File: config.mk
export PLATFORM = asap7
export DESIGN_NAME = game_flow_ctrl
export DESIGN_NICKNAME = d
export VERILOG_FILES = /design/src/rtl/game_flow_ctrl.sv
export SDC_FILE = /design/constraint.sdc
export NUM_CORES = 1
export LEC_CHECK = 0
export ABC_AREA = 1
export BUFFER_PORTS_ARGS = -buffer_cell BUFx2_ASAP7_75t_R
export CORE_MARGIN = 1.2
export CORE_UTILIZATION = 35
export CORNER = WC
export CTS_CLUSTER_SIZE = 30
export DETAILED_ROUTE_END_ITERATION = 10
export PLACE_DENSITY = 0.64
export SLEW_MARGIN = 20
export SYNTH_ARGS = -nofsm -noshare
export SYNTH_HDL_FRONTEND = slang
export SYNTH_SLANG_ARGS = --single-unit
File: constraint.sdc
# times in ps, capacitances in fF
create_clock -name clk -period 580 [get_ports clk]
set_clock_uncertainty 20 [all_clocks]
set_input_delay 29 -clock clk [delete_from_list [all_inputs] [get_ports clk]]
set_output_delay 29 -clock clk [all_outputs]
set_load 0.5 [all_outputs]
File: src/rtl/game_flow_ctrl.sv
// Game sequencer: debounced buttons drive MENU/RUN/PAUSE/OVER, round timer and score.
// Button press reaches the state flags DEBOUNCE_CYCLES+4 cycles later; no backpressure, inputs are sampled every cycle.
module game_flow_ctrl #(
  parameter int DEBOUNCE_CYCLES = 1_000_000,
  parameter int TICK_DIV        = 100_000_000,
  parameter int ROUND_SECS      = 60,
  parameter int SCORE_MAX       = 999
) (
  input  logic       clk,
  input  logic       reset,
  input  logic       btn_start,
  input  logic       btn_pause,
  input  logic       btn_quit,
  input  logic       food_eaten,
  input  logic       player_dead,
  output logic       gamemenu,
  output logic       gamerun,
  output logic       gamepause,
  output logic       gameover,
  output logic [6:0] time_left,
  output logic [9:0] score,
  output logic       tick
);

  localparam int DW = $clog2(DEBOUNCE_CYCLES + 1);
  localparam int PW = $clog2(TICK_DIV + 1);

  localparam logic [3:0] MENU  = 4'b0001;
  localparam logic [3:0] RUN   = 4'b0010;
  localparam logic [3:0] PAUSE = 4'b0100;
  localparam logic [3:0] OVER  = 4'b1000;

  logic [2:0]         btn_raw;
  logic [2:0]         sync1;
  logic [2:0]         sync2;
  logic [2:0]         stable;
  logic [2:0]         stable_q;
  logic [2:0]         btn_p;
  logic [2:0][DW-1:0] db_cnt;
  logic               start_p;
  logic               pause_p;
  logic               quit_p;

  logic [3:0]         state;
  logic [3:0]         state_nxt;
  logic [PW-1:0]      presc;
  logic               timeout;

  assign btn_raw = {btn_quit, btn_pause, btn_start};

  // Counter only runs while a change is pending; any bounce back to the stable level restarts it.
  always_ff @(posedge clk or negedge reset) begin
    if (!reset) begin
      sync1    <= '0;
      sync2    <= '0;
      stable   <= '0;
      stable_q <= '0;
      db_cnt   <= '0;
    end else begin
      sync1    <= btn_raw;
      sync2    <= sync1;
      stable_q <= stable;
      for (int i = 0; i < 3; i++) begin
        if (sync2[i] == stable[i]) begin
          db_cnt[i] <= '0;
        end else if (db_cnt[i] == DW'(DEBOUNCE_CYCLES)) begin
          stable[i] <= sync2[i];
          db_cnt[i] <= '0;
        end else begin
          db_cnt[i] <= db_cnt[i] + DW'(1);
        end
      end
    end
  end

  assign btn_p   = stable & ~stable_q;
  assign start_p = btn_p[0];
  assign pause_p = btn_p[1];
  assign quit_p  = btn_p[2];

  // One-hot state register doubles as the registered flag outputs.
  assign gamemenu  = state[0];
  assign gamerun   = state[1];
  assign gamepause = state[2];
  assign gameover  = state[3];

  assign tick    = gamerun && (presc == PW'(TICK_DIV - 1));
  assign timeout = tick && (time_left == 7'd1);

  always_comb begin
    state_nxt = state;
    case (state)
      MENU: begin
        if (start_p) state_nxt = RUN;
      end
      RUN: begin
        if (player_dead)  state_nxt = OVER;
        else if (timeout) state_nxt = OVER;
        else if (quit_p)  state_nxt = MENU;
        else if (pause_p) state_nxt = PAUSE;
      end
      PAUSE: begin
        if (quit_p)                  state_nxt = MENU;
        else if (pause_p || start_p) state_nxt = RUN;
      end
      OVER: begin
        if (quit_p || start_p) state_nxt = MENU;
      end
      default: state_nxt = MENU;
    endcase
  end

  always_ff @(posedge clk or negedge reset) begin
    if (!reset) begin
      state     <= MENU;
      score     <= '0;
      time_left <= 7'(ROUND_SECS);
      presc     <= '0;
    end else begin
      state <= state_nxt;
      if (gamemenu && start_p) begin
        score     <= '0;
        time_left <= 7'(ROUND_SECS);
        presc     <= '0;
      end else if (gamerun) begin
        if (food_eaten && (score < 10'(SCORE_MAX))) score <= score + 10'd1;
        if (tick) begin
          presc <= '0;
          if (time_left != 7'd0) time_left <= time_left - 7'd1;
        end else begin
          presc <= presc + PW'(1);
        end
      end
    end
  end

endmodule

; Word-level counts from Yosys, hierarchy flattened
; Index checks and enable logic that the tools add are counted.
[word_totals]
inputBits = 7
out_inout_bits = 22
regBits = 120
[op_classes]
reduce_logical = 17
n_addsub = 6
n_eq_ne = 16
n_bitwise = 5
magnitude_cmp = 1
muxes = 25
[ops]
columns = cell, n
row1 = $mux W20, 6
row2 = $mux W27, 3
row3 = $add A20 B1 Y20 const B, 3
row4 = $eq A20 B20 Y1 const B, 3
row5 = $mux W4, 8
row6 = $mux W10, 3
row7 = $mux W7, 4
row8 = $add A27 B1 Y27 const B, 1
row9 = $eq A27 B27 Y1 const B, 1
row10 = $pmux W4 S4, 1
row11 = $add A10 B1 Y10 const B, 1
row12 = $lt A10 B10 Y1 const B, 1
row13 = $reduce_and A2 Y1, 4
row14 = $reduce_bool A2 Y1, 4
row15 = $eq A7 B1 Y1 const B, 1
row16 = $reduce_bool A7 Y1, 1
row17 = $sub A7 B1 Y7 const B, 1
row18 = $ne A5 B5 Y1 const B, 1
row19 = $eq A4 B1 Y1 const B, 1
row20 = $eq A4 B2 Y1 const B, 1
row21 = $eq A4 B3 Y1 const B, 1
row22 = $eq A4 B4 Y1 const B, 1
row23 = $logic_and A1 B1 Y1, 4
row24 = $ne A2 B2 Y1 const B, 2
row25 = other kinds (8), 13

; Logic depth before layout (Yosys ltp)
; Gate-level depths: netlist of run 1.
[depth]
ltp_word = 7
mapped_depth = 10
mapped_depth_nobuf = 10

; Least setup slack after synthesis of run 1
; OpenSTA, ideal clock, no wires.
[synth_path]
path_kind = register -> register
startpoint = register presc[0]
endpoint = register presc[20]
path_stages_with_launch = 11
n_path_buf = 0
synth_period_minus_slack_ps = 451.2
t_required_ps = 526.0
setup_ps = 34.0
arrival_time_ps = 397.2
setup_slack_ps = 128.8
path_cell_list = DFFASRHQNx1 > NOR2x2 > NAND2x2 > NOR2x2 > INVx3 > NOR2x2 > NAND2x2 > NOR2x2 > AND2x4 > NOR2x1 > OA21x2
[synth_between]
elab_chain_cells = 5
elab_cells_between_ends = 6
cone_classes = 1 x add/sub / 1 x eq/ne / 3 x mux / 1 x reduce/logical
[synth_lines]
columns = element, line
row1 = "start, declared", 46  ; logic [PW-1:0] presc;
row2 = "start signal, assigned", 131  ; presc <= presc + PW'(1);
row3 = branches (longest 2 deep; another with $add A27 B1 Y27), --
row4 = $mux W27 (*), 127  ; if (tick) begin
row5 = $mux W27 (*), 125  ; end else if (gamerun) begin
row6 = $mux W27 (*), 121  ; if (gamemenu && start_p) begin
; Every way passes the cells marked *. The select of a mux whose other input is x is not followed.
; A chain may end at the register's enable or synchronous reset.

; Worst setup path in the final report of run 1
[layout_path]
startpoint = register presc[19]
endpoint = output tick
[layout_between]
elab_chain_cells = 2
[layout_lines]
columns = element, line
row1 = $eq A27 B27 Y1, 87  ; assign tick = gamerun && (presc == PW'(TICK_DIV - 1));
row2 = $logic_and A1 B1 Y1, 87
row3 = "end, declared", 22  ; output logic tick
; Every way passes these cells.

==> results of run 1 <==
worst max-delay path, cell delays in order, from the launching register on:
cell	delay, ps
DFFASRHQNx1	118
INVx1	44
NOR2x1	25
NAND2x1	25
NOR2x1	28
NAND3x1	37
NOR2x1	30
BUFx2	34
through the flow:
stage	util	instance area (um2)	hold WS, ps	worst slack (ps)	power (mW)
2_1_floorplan	-	107	-33.8	129	0.128
3_3_place_gp	0.395	112	16.0	96.0	0.133
3_5_place_dp	0.395	112	15.9	89.8	0.133
4_1_cts	0.419	119	2.92	12.0	0.337
5_1_grt	0.419	119	2.86	33.9	0.346
6_report	0.419	119	5.76	68.7	0.333
report_power, final:
| group | internal (mW) | switching, mW | total (mW) |
|---|---|---|---|
| Combinational | 0.00562 | 0.0126 | 0.0192 |
| Sequential | 0.113 | 0.00118 | 0.114 |
| Clock | 0.118 | 0.0823 | 0.200 |
| Total | 0.236 | 0.0960 | 0.333 |
repair_timing:
item,CTS,global route
endpoints found under the hold margin,70,0
setup endpoints to repair,0,1
setup buffers,0,1
hold buffers,25,0
worst max path at each step:
stage | from | slack [ps] | depth (start not counted) | endpoint
2_1_floorplan | presc[0] | 129 | 10 | presc[20]
3_3_place_gp | state[0] | 96 | 7 | time_left[2]
3_5_place_dp | state[0] | 90 | 7 | time_left[2]
4_1_cts | state[1] | 12 | 7 | tick
5_1_grt | presc[19] | 34 | 7 | tick
6_report | presc[19] | 69 | 7 | tick
cell usage in the layout (no fill, tap or decap), types with 3 or more instances in the layout:
master and n:
INVx2 6, NOR2x2 18, OAI21x1 26, NOR3x1 4, AOI211x1 3, BUFx10 18, NAND2x2 10, AOI21x1 27
NAND3x1 6, NOR2x1 68, AND4x1 12, AND3x1 87, OR3x1 13, OR4x1 3, DFFASRHQNx1 120, OR2x2 6
TIEHIx1 120, OA21x2 28, XOR2x2 8, INVx4 3, INVx3 6, AO21x1 28, NAND2x1 83, BUFx2 62
INVx5 4, AND2x2 41, INVx1 134
metal layers:
| layer | track usage | part of all wire | vias up | wire (um) |
|---|---|---|---|---|
| M7 | 0 | 0 | - | 0 |
| M6 | 0 | 0 | 0 | 0 |
| M5 | 0.0161 | 0.025 | 0 | 41 |
| M4 | 0.0131 | 0.051 | 46 | 84 |
| M3 | 0.113 | 0.50 | 204 | 829 |
| M2 | 0.127 | 0.42 | 3705 | 702 |
| M1 | - | - | 2641 | - |
cells by family (layout without fill, tap and decap cells):
group | count (synthesis) | count (layout) | share of synthesized area
buf+inv | 154 | 238 | 0.0751
flops | 120 | 120 | 0.448
xor+xnor | 9 | 9 | 0.0142
compound gates | 114 | 114 | 0.121
simple gates | 357 | 357 | 0.341
other cells | 1 | 120 | 0.000431
final cells by class:
type	instances	area, um2
timing repair buffer	61	4.64
inverter	145	6.71
multi-input combinational	480	48.3
tap	124	3.62
clock inverter	9	0.802
clock buffer	23	4.07
sequential	120	45.5
tie	120	5.25
fill	1444	165
sequential cells by signal (all words and copies together) (netlist names):
name	count
db_cnt	60
presc	27
score	10
stable	3
stable_q	3
state	4
sync1	3
sync2	3
time_left	7
==> metrics.md, run 1 <==
| Metric | Value |
|---|---|
| Status | complete, no violations |
| Worst R2R Path Depth | 7 |
| Vias in the first global route | a little over 6,000 |
| RSZ-0062 raised after global routing | false |
| Setup TNS after final layout | 0 ps |
| Port Buffers | 28 |
| Final Net Count | around 950 |
| Crit path capture type | output pin |
| Drt pass-1 iters | 5 |
| DPL Wire Length | approximately 1.2 mm |
| Reg2reg start | state[0] |
| Synth cell count leaders | 134 x INVx1, 120 x DFFASRHQNx1, 87 x AND3x1 |
| Final min period | 511 ps |
| Power Density | between 2000 and 3000 mW/mm2 |
| DRT antenna net count | 0 |
| Total track usage | 0.0554 |
| Die Height | about 19 um |
| DRC | 0 |
| CP Class | reg -> out |
| F_max | just under 2000 MHz |
| Row cnt | 62 |
| Cell taking the most area after synthesis | DFFASRHQNx1 |
| Ant diodes | 0 |
| Layout area overhead | 17.1% |
| Core ar. | between 200 and 300 um2 |
| Via Count | ~6,600 |
| Worst Tran Pin Value | approximately 150 ps |
| Max Buffers Root-to-Sink | 2 |
| Root Driver | BUFx4 |
| CP required | ~530 ps |
| Total CTS buffers | 17 |
| Gp weighted congestion | ~0.53 |
| H-tree depth | 4 |
| Initial core utilization | 0.358 |
| CP Launch Type | register |
| Ys async rst share | 1.00 |
| Worst EP arrival | 462 ps |
| Latest clock arrival within the worst-skew pair | between 100 and 150 ps |
| Clock transition at the registers of the reported paths | ~21 ps |
| Gate Count Post-Synth | approximately 760 |
| Yosys cell types | 34 |
| Largest net degree at the start of global routing | 57 |
| Worst R2R End | time_left[2] |
| Top-count cell post-synth | INVx1 |
| Hold/Removal Path Class | in -> async |
| GRT overflow | 0 |
| Max-cap violations | 0 |
| Starting DRC count in detailed routing | roughly 110 |
| Crit-path max FO | 4 |
| Clk sinks | 120 |
| Yosys top cell area share | 0.448 |
| Via density | 6.10 |
| Synthesized cell area | 102 um2 |
| Final hold vios | 0 |
| DR WL/cell | 1.53 um |
| Endpoints failing setup | 0 |
| Final cycle utilization of the critical path | 0.881 |
| Synth Area per Inst | ~0.13 um2 |
| CTS tree | built |
| Slew headroom | 0.531 |
| Fin. max-slew vios | 0 |
| Layout cell share with drive strength beyond 1 | 0.234 |
| Final WL | about 1.7 mm |
| Ys flop type | DFFASRHQNx1 |
| Die width | ~20 um |
| Num ports | 29 |
| Flop and latch count out of synthesis | 120 |
| Synth Warn # | 1 |
| Inst Count DP | 1,024 |
| Max VDD drop | roughly 1.2 mV |
| First-pass GRT wire length | 2.82 mm |
| Synth top area cells | DFFASRHQNx1 45%, AND3x1 7.5%, NAND2x1 7.2% |
| Sequential fraction of the synthesis area | 0.448 |
| Final non-filler cell total | approximately 1,100 |
| Die area | 377 um2 |
| Leak Pwr | ~1300 nW |
| Reg2reg setup slack | approximately 87 ps |
No activity file was read; power rests on OpenSTA's default activity.
==> run 2: changes to the inputs <==
==> constraint.sdc (replaced) <==
# times in ps, capacitances in fF
create_clock -name clk -period 502 [get_ports clk]
set_clock_uncertainty 20 [all_clocks]
set_input_delay 25.1 -clock clk [delete_from_list [all_inputs] [get_ports clk]]
set_output_delay 25.1 -clock clk [all_outputs]
set_load 0.5 [all_outputs]
==> run 2 against run 1 <==
Against the previous run: first-iteration DRC count up 0.88%; via count increased by 1.4%; design area is 1.6% higher; combinational power grew 19%; non-clock buffer count increased by 22; clock power up 17%; sequential power is 16% higher; register-to-register slack lost 67 ps; largest power group unchanged; total power grew 16%; routed wire length is 4.0% higher; clock-buffer cell count down 1; sequential share of layout area down 0.59 points.
==> metrics.md, run 2 (synthesis gave the netlist of run 1 again) <==
| Metric | Value |
|---|---|
| Via density | 6.06 (-0.66%) |
| Final hold vios | 0 (unchanged) |
| Endpoints failing setup | 0 (unchanged) |
| M4 wire length | 97 um (+15%) |
| Max Buffers Root-to-Sink | 2 (unchanged) |
| Worst EP arrival | 442 ps (-20 ps) |
| Latest clock arrival within the worst-skew pair | 125 ps (+2 ps) |
| Ant diodes | 0 (unchanged) |
| Row cnt | 62 (unchanged) |
| GRT overflow | 0 (unchanged) |
| Num ports | 29 (unchanged) |
| RSZ-0062 raised after global routing | true |
| Initial core utilization | 0.358 (unchanged) |
| Crit-path max FO | 4 (unchanged) |
| Top Registers | db_cnt x60, presc x27, score x10 |
| Clk sinks | 120 (unchanged) |
| Largest net degree at the start of global routing | 45 (-21%) |
| Clock transition at the registers of the reported paths | 22 ps (about the same) |
| Hold/Removal Path Class | in -> reg |
| Slew headroom | 0.629 (+0.0972) |
| Max reg flops | 60 (unchanged) |
| Setup TNS after final layout | 0 ps (unchanged) |
| DR WL/cell | 1.56 um (+1.9%) |
| Leak Pwr | 1310 nW (+3.2%) |
| Layout area overhead | 19.0% |
| Final WL | 1.72 mm (+4.0%) |
| DPL Wire Length | 1.24 mm (+1.4%) |
| Core ar. | 284 um2 (unchanged) |
| CTS tree | built |
| Port Buffers | 28 (unchanged) |
| H-tree depth | 4 (unchanged) |
| DRT antenna net count | 0 (unchanged) |
| DRC | 0 (unchanged) |
| First-pass GRT wire length | 2.88 mm (+2.0%) |
| Total CTS buffers | 17 (unchanged) |
| Power Density | 3210 mW/mm2 (+15%) |
| Final min period | 487 ps |
| Final Net Count | 975 (+2.4%) |
| M3 WL | 869 um (+4.8%) |
| CP required | 457 ps (-74 ps) |
| Root Driver | BUFx4 |
| Via Count | 6,686 (+1.4%) |
| Most common cell after layout, fill and taps aside | INVx1 |
| Crit path capture type | output pin |
| F_max | 2050 MHz |
| Die width | 19.4 um (unchanged) |
| CP Launch Type | register |
| Max-cap violations | 0 (unchanged) |
| Total track usage | 0.0572 (+0.00189) |
| Fill cell count | 1,457 (+0.90%) |
| Most frequent cells in the layout | 134 x INVx1, 120 x DFFASRHQNx1, 120 x TIEHIx1 |
| Max VDD drop | 1.59 mV (+30%) |
| Layout cell share with drive strength beyond 1 | 0.250 (+0.0162) |
| Die Height | 19.4 um (unchanged) |
| Total power | 388 uW (+16%) |
| M2 wire length | 723 um (+3.0%) |
| Hold slack | 1.82 ps (-3.93 ps) |
| Fin. max-slew vios | 0 (unchanged) |
| Drt pass-1 iters | 3 (-2) |
| CP Class | reg -> out |
| Die area | 377 um2 (unchanged) |
| Worst Tran Pin Value | 119 ps (-31.1 ps) |
| Gp weighted congestion | 0.538 (+1.1%) |
| Starting DRC count in detailed routing | 114 (+0.88%) |
| Final cycle utilization of the critical path | 0.970 |
| Register with the most flip-flops | db_cnt |
| Vias in the first global route | 6,230 (+0.096%) |
| Status | complete, no violations |
run 2: cell types whose count changed in the layout (fill, tap and decap cells not counted):
cell	before	now
BUFx2	62	76
INVx4	3	4
BUFx3	0	5
NOR2x1	68	69
BUFx6f	0	1
INVx6	0	1
BUFx8	1	2
INVx5	4	2
run 2: area by class of cell:
type / count / area, um2 / area share
well taps: 124 / 3.62 / 0.0299
flip-flops and latches: 120 / 45.5 / 0.377
repair buffers: 83 / 6.39 / 0.0529
inverters: 145 / 6.71 / 0.0555
multi-input cells: 481 / 48.4 / 0.401
clock buffers: 22 / 4.10 / 0.0339
tie cells: 120 / 5.25 / 0.0435
clock inverters: 9 / 0.802 / 0.00664
run 2: critical path, stage by stage (launching register included):
cell,delay (ps)
DFFASRHQNx1,118
AND2x2,48
NAND2x1,21
NOR2x1,31
NAND3x1,39
NOR2x1,27
BUFx2,33
run 2: layer usage:
metal	GRT usage	share of wire	up-vias
M1	-	-	2687
M7	0	0	-
M2	0.133	0.42	3752
M6	0	0	0
M3	0.115	0.50	208
M4	0.0174	0.056	39
M5	0.0139	0.019	0
run 2: what timing repair did:
item | CTS | global route
setup buffers | 4 | 9
endpoints found under the hold margin | 73 | 0
pin swaps | 0 | 1
cloned | 0 | 1
hold buffers | 28 | 0
endpoints found under the setup margin | 1 | 8
run 2: path summary, 6_finish.rpt:
kind	startpoint	to	slack (ps)	cells after the start
max	presc[9]	tick	15	6
min	player_dead	state[0]	2	8
max reg2reg	presc[4]	presc[22]	20	10
min reg2reg	sync1[1]	sync2[1]	49	1
max in group asynchronous	reset	db_cnt[18]	318	7
min in group asynchronous	reset	db_cnt[38]	11	6
run 2: through the flow:
| step | cells | utilization | area (um2) | worst slack (ps) |
|---|---|---|---|---|
| final | 1104 | 0.426 | 121 | 15.0 |
| after global placement | 1031 | 0.397 | 113 | 23.2 |
| after global routing | 1104 | 0.426 | 121 | -9.09 |
| after detailed placement | 1031 | 0.397 | 113 | 8.90 |
| after CTS | 1094 | 0.423 | 120 | 3.45 |
| after floorplan | 874 | - | 107 | 50.8 |
run 2: report_power, final:
part / internal [mW] / leakage [nW] / total (mW) / switching (mW)
Combinational: 0.00701 / 987 / 0.0229 / 0.0149
Sequential: 0.130 / 229 / 0.132 / 0.00138
Clock: 0.138 / 96.3 / 0.234 / 0.0952
==> run 3: changes to the inputs <==
--- a/config.mk
+++ b/config.mk
@@ -17,3 +17,4 @@
 export SYNTH_ARGS = -nofsm -noshare
 export SYNTH_HDL_FRONTEND = slang
 export SYNTH_SLANG_ARGS = --single-unit
+export TNS_END_PERCENT = 1
==> constraint.sdc (replaced) <==
# times in ps, capacitances in fF
create_clock -name clk -period 510 [get_ports clk]
set_clock_uncertainty 20 [all_clocks]
set_input_delay 25.5 -clock clk [delete_from_list [all_inputs] [get_ports clk]]
set_output_delay 25.5 -clock clk [all_outputs]
set_load 0.5 [all_outputs]
==> run 3 against run 2 <==
Against the previous run: core utilization grew 0.092 points; register-to-register slack barely moved; routed wire length fell by 1.2%; first-iteration DRC count grew 17%; final cell count fell by 0.18%; clock-buffer cell count decreased by 1; combinational power hardly changed; global-route usage is essentially flat; die area did not move; sequential power about the same; highest routed layer unchanged; critical path type is now reg -> reg.
==> metrics.md, run 3 (synthesis gave the netlist of run 1 again) <==
| Metric | Value |
|---|---|
| Largest net degree at the start of global routing | 50 (+11%) |
| Max Buffers Root-to-Sink | 2 (unchanged) |
| Total track usage | 0.0570 (-0.000255) |
| Max VDD drop | 1.49 mV (-6.4%) |
| Die Height | 19.4 um (unchanged) |
| M2 wire length | 725 um (+0.28%) |
| Layout cell share with drive strength beyond 1 | 0.251 (+0.000511) |
| Via Count | 6,628 (-0.87%) |
| Reg2reg start | state[0] |
| Critical Path Source | state[0] |
| Final non-filler cell total | 1,102 (-0.18%) |
| CP required | 577 ps (+120 ps) |
| Inst Count DP | 1,029 (-0.19%) |
| Final min period | between 400 and 500 ps |
| H-tree depth | 4 (unchanged) |
| Multi-input gate area | 48.3 um2 (-0.18%) |
| DRT antenna net count | 0 (unchanged) |
| Crit path largest cell delay | 117 ps (about the same) |
| Layout area overhead | 19.2% |
| Worst Tran Pin Value | 134 ps (+14.9 ps) |
| Ant diodes | 0 (unchanged) |
| Top cell by count, worst path | OAI21x1 |
| Power Density | 3240 mW/mm2 (+0.76%) |
| Hold/Removal Path Class | in -> reg |
| Total CTS buffers | 17 (unchanged) |
| Worst R2R End | time_left[4] |
| Clock transition at the registers of the reported paths | 22 ps (about the same) |
| GRT overflow | 0 (unchanged) |
| Most frequent cells in the layout | 133 x INVx1, 120 x DFFASRHQNx1, 120 x TIEHIx1 |
| Sequential Area | 45.5 um2 (unchanged) |
| CP Class | reg -> reg |
| DRC | 0 (unchanged) |
| Critical path endpoint | time_left[4] |
| Drt pass-1 iters | 4 (+1) |
| RSZ-0062 raised after global routing | false |
| Final hold vios | 0 (unchanged) |
| DR WL/cell | 1.54 um (-1.0%) |
| Leak Pwr | 1310 nW (-0.18%) |
| Setup TNS after final layout | 0 ps (unchanged) |
| Final Cell Area | 121 um2 (+0.22%) |
| Latest clock arrival within the worst-skew pair | 124 ps (about the same) |
| Vias in the first global route | 6,125 (-1.7%) |
| Top Registers | db_cnt x60, presc x27, score x10 |
| Port Buffers | 28 (unchanged) |
| Final Net Count | 972 (-0.31%) |
| Worst R2R Path Depth | 8 (-2) |
| Num ports | 29 (unchanged) |
| Most common cell after layout, fill and taps aside | INVx1 |
| Starting DRC count in detailed routing | 133 (+17%) |
| Final WL | 1.70 mm (-1.2%) |
| Slew headroom | 0.582 (-0.0466) |
| Register with the most flip-flops | db_cnt |
| Slowest CP cell | DFFASRHQNx1 |
| M3 WL | 846 um (-2.6%) |
| Row cnt | 62 (unchanged) |
| Via density | 6.01 (-0.69%) |
| Crit-path max FO | 10 (+6) |
| Initial core utilization | 0.358 (unchanged) |
| Placed Area | 112 um2 (-0.21%) |
| Fin. max-slew vios | 0 (unchanged) |
| CTS tree | built |
| Clk sinks | 120 (unchanged) |
| Root Driver | BUFx4 |
| Reg2reg setup slack | 19 ps (about the same) |
| Die width | 19.4 um (unchanged) |
| Endpoints failing setup | 0 (unchanged) |
| Worst EP arrival | 558 ps (+116 ps) |
| First-pass GRT wire length | 2.88 mm (+0.14%) |
| Final cycle utilization of the critical path | 0.962 |
| Fin util | 0.426 (+0.000924) |
| DPL Wire Length | 1.26 mm (+1.6%) |
| Die area | 377 um2 (unchanged) |
| M4 wire length | 101 um (+4.1%) |
| Crit path capture type | register |
| Worst Hold Launch | player_dead |
| Cell chain of the critical path | INVx4 -> AND3x1 -> BUFx2 -> NOR2x1 -> AO21x1 -> NOR2x2 -> OAI21x1 -> OAI21x1 |
| Status | complete, no violations |
| Fill cell count | 1,442 (-1.0%) |
| Core ar. | 284 um2 (unchanged) |
| Gp weighted congestion | 0.531 (-1.3%) |
| Max-cap violations | 0 (unchanged) |
| Max reg flops | 60 (unchanged) |
| Total power | 392 uW (+0.98%) |
| F_max | around 2000 MHz |
| CP Launch Type | register |
run 3: per-stage QoR:
stage	hold slack, ps	setup WS, ps
3_3_place_gp	12.4	19.2
6_report	7.69	19.2
5_1_grt	6.00	0.715
2_1_floorplan	-37.3	58.8
3_5_place_dp	12.4	11.2
4_1_cts	7.05	0.234
run 3: cell type report:
cell class                      instances  share of cell area
Multi-Input combinational cell        480               0.399
Sequential cell                       120               0.376
Inverter                              145              0.0555
Timing Repair Buffer                   81              0.0514
Tie cell                              120              0.0434
Clock buffer                           21              0.0341
Tap cell                              124              0.0299
Clock inverter                         11              0.0105
run 3: report_power, final:
group          internal, mW  switching [mW]  leakage, nW  total (mW)
Clock                 0.141          0.0984          102       0.240
Combinational       0.00716          0.0147          979      0.0228
Sequential            0.128         0.00137          229       0.129
run 3: worst min path at each step:
stage	endpoint	slack, ps	cells after the start
4_1_cts	state[0]	7	8
5_1_grt	sync1[0]	6	6
3_3_place_gp	sync1[1]	12	1
2_1_floorplan	state[0]	-37	0
3_5_place_dp	sync1[2]	12	1
6_report	state[0]	8	8
run 3: what timing repair did:
action                                 in CTS  in global routing
hold buffers                               29                  0
endpoints found under the hold margin      67                  0
cloned                                      0                  0
setup buffers                               1                 11
setup endpoints to repair                   1                  1
run 3: layer usage:
| layer | share of wire | track usage |
|---|---|---|
| M7 | 0 | 0 |
| M6 | 0 | 0 |
| M5 | 0.017 | 0.0109 |
| M4 | 0.059 | 0.0173 |
| M3 | 0.50 | 0.115 |
| M2 | 0.43 | 0.135 |
run 3: critical path: cells and delay by family, from the launching register on:
family	cells	cell delay [ps]
flip-flops	1	117
buffers and inverters	2	81
AND/OR/NAND/NOR	3	135
AO/OA/AOI/OAI	3	100
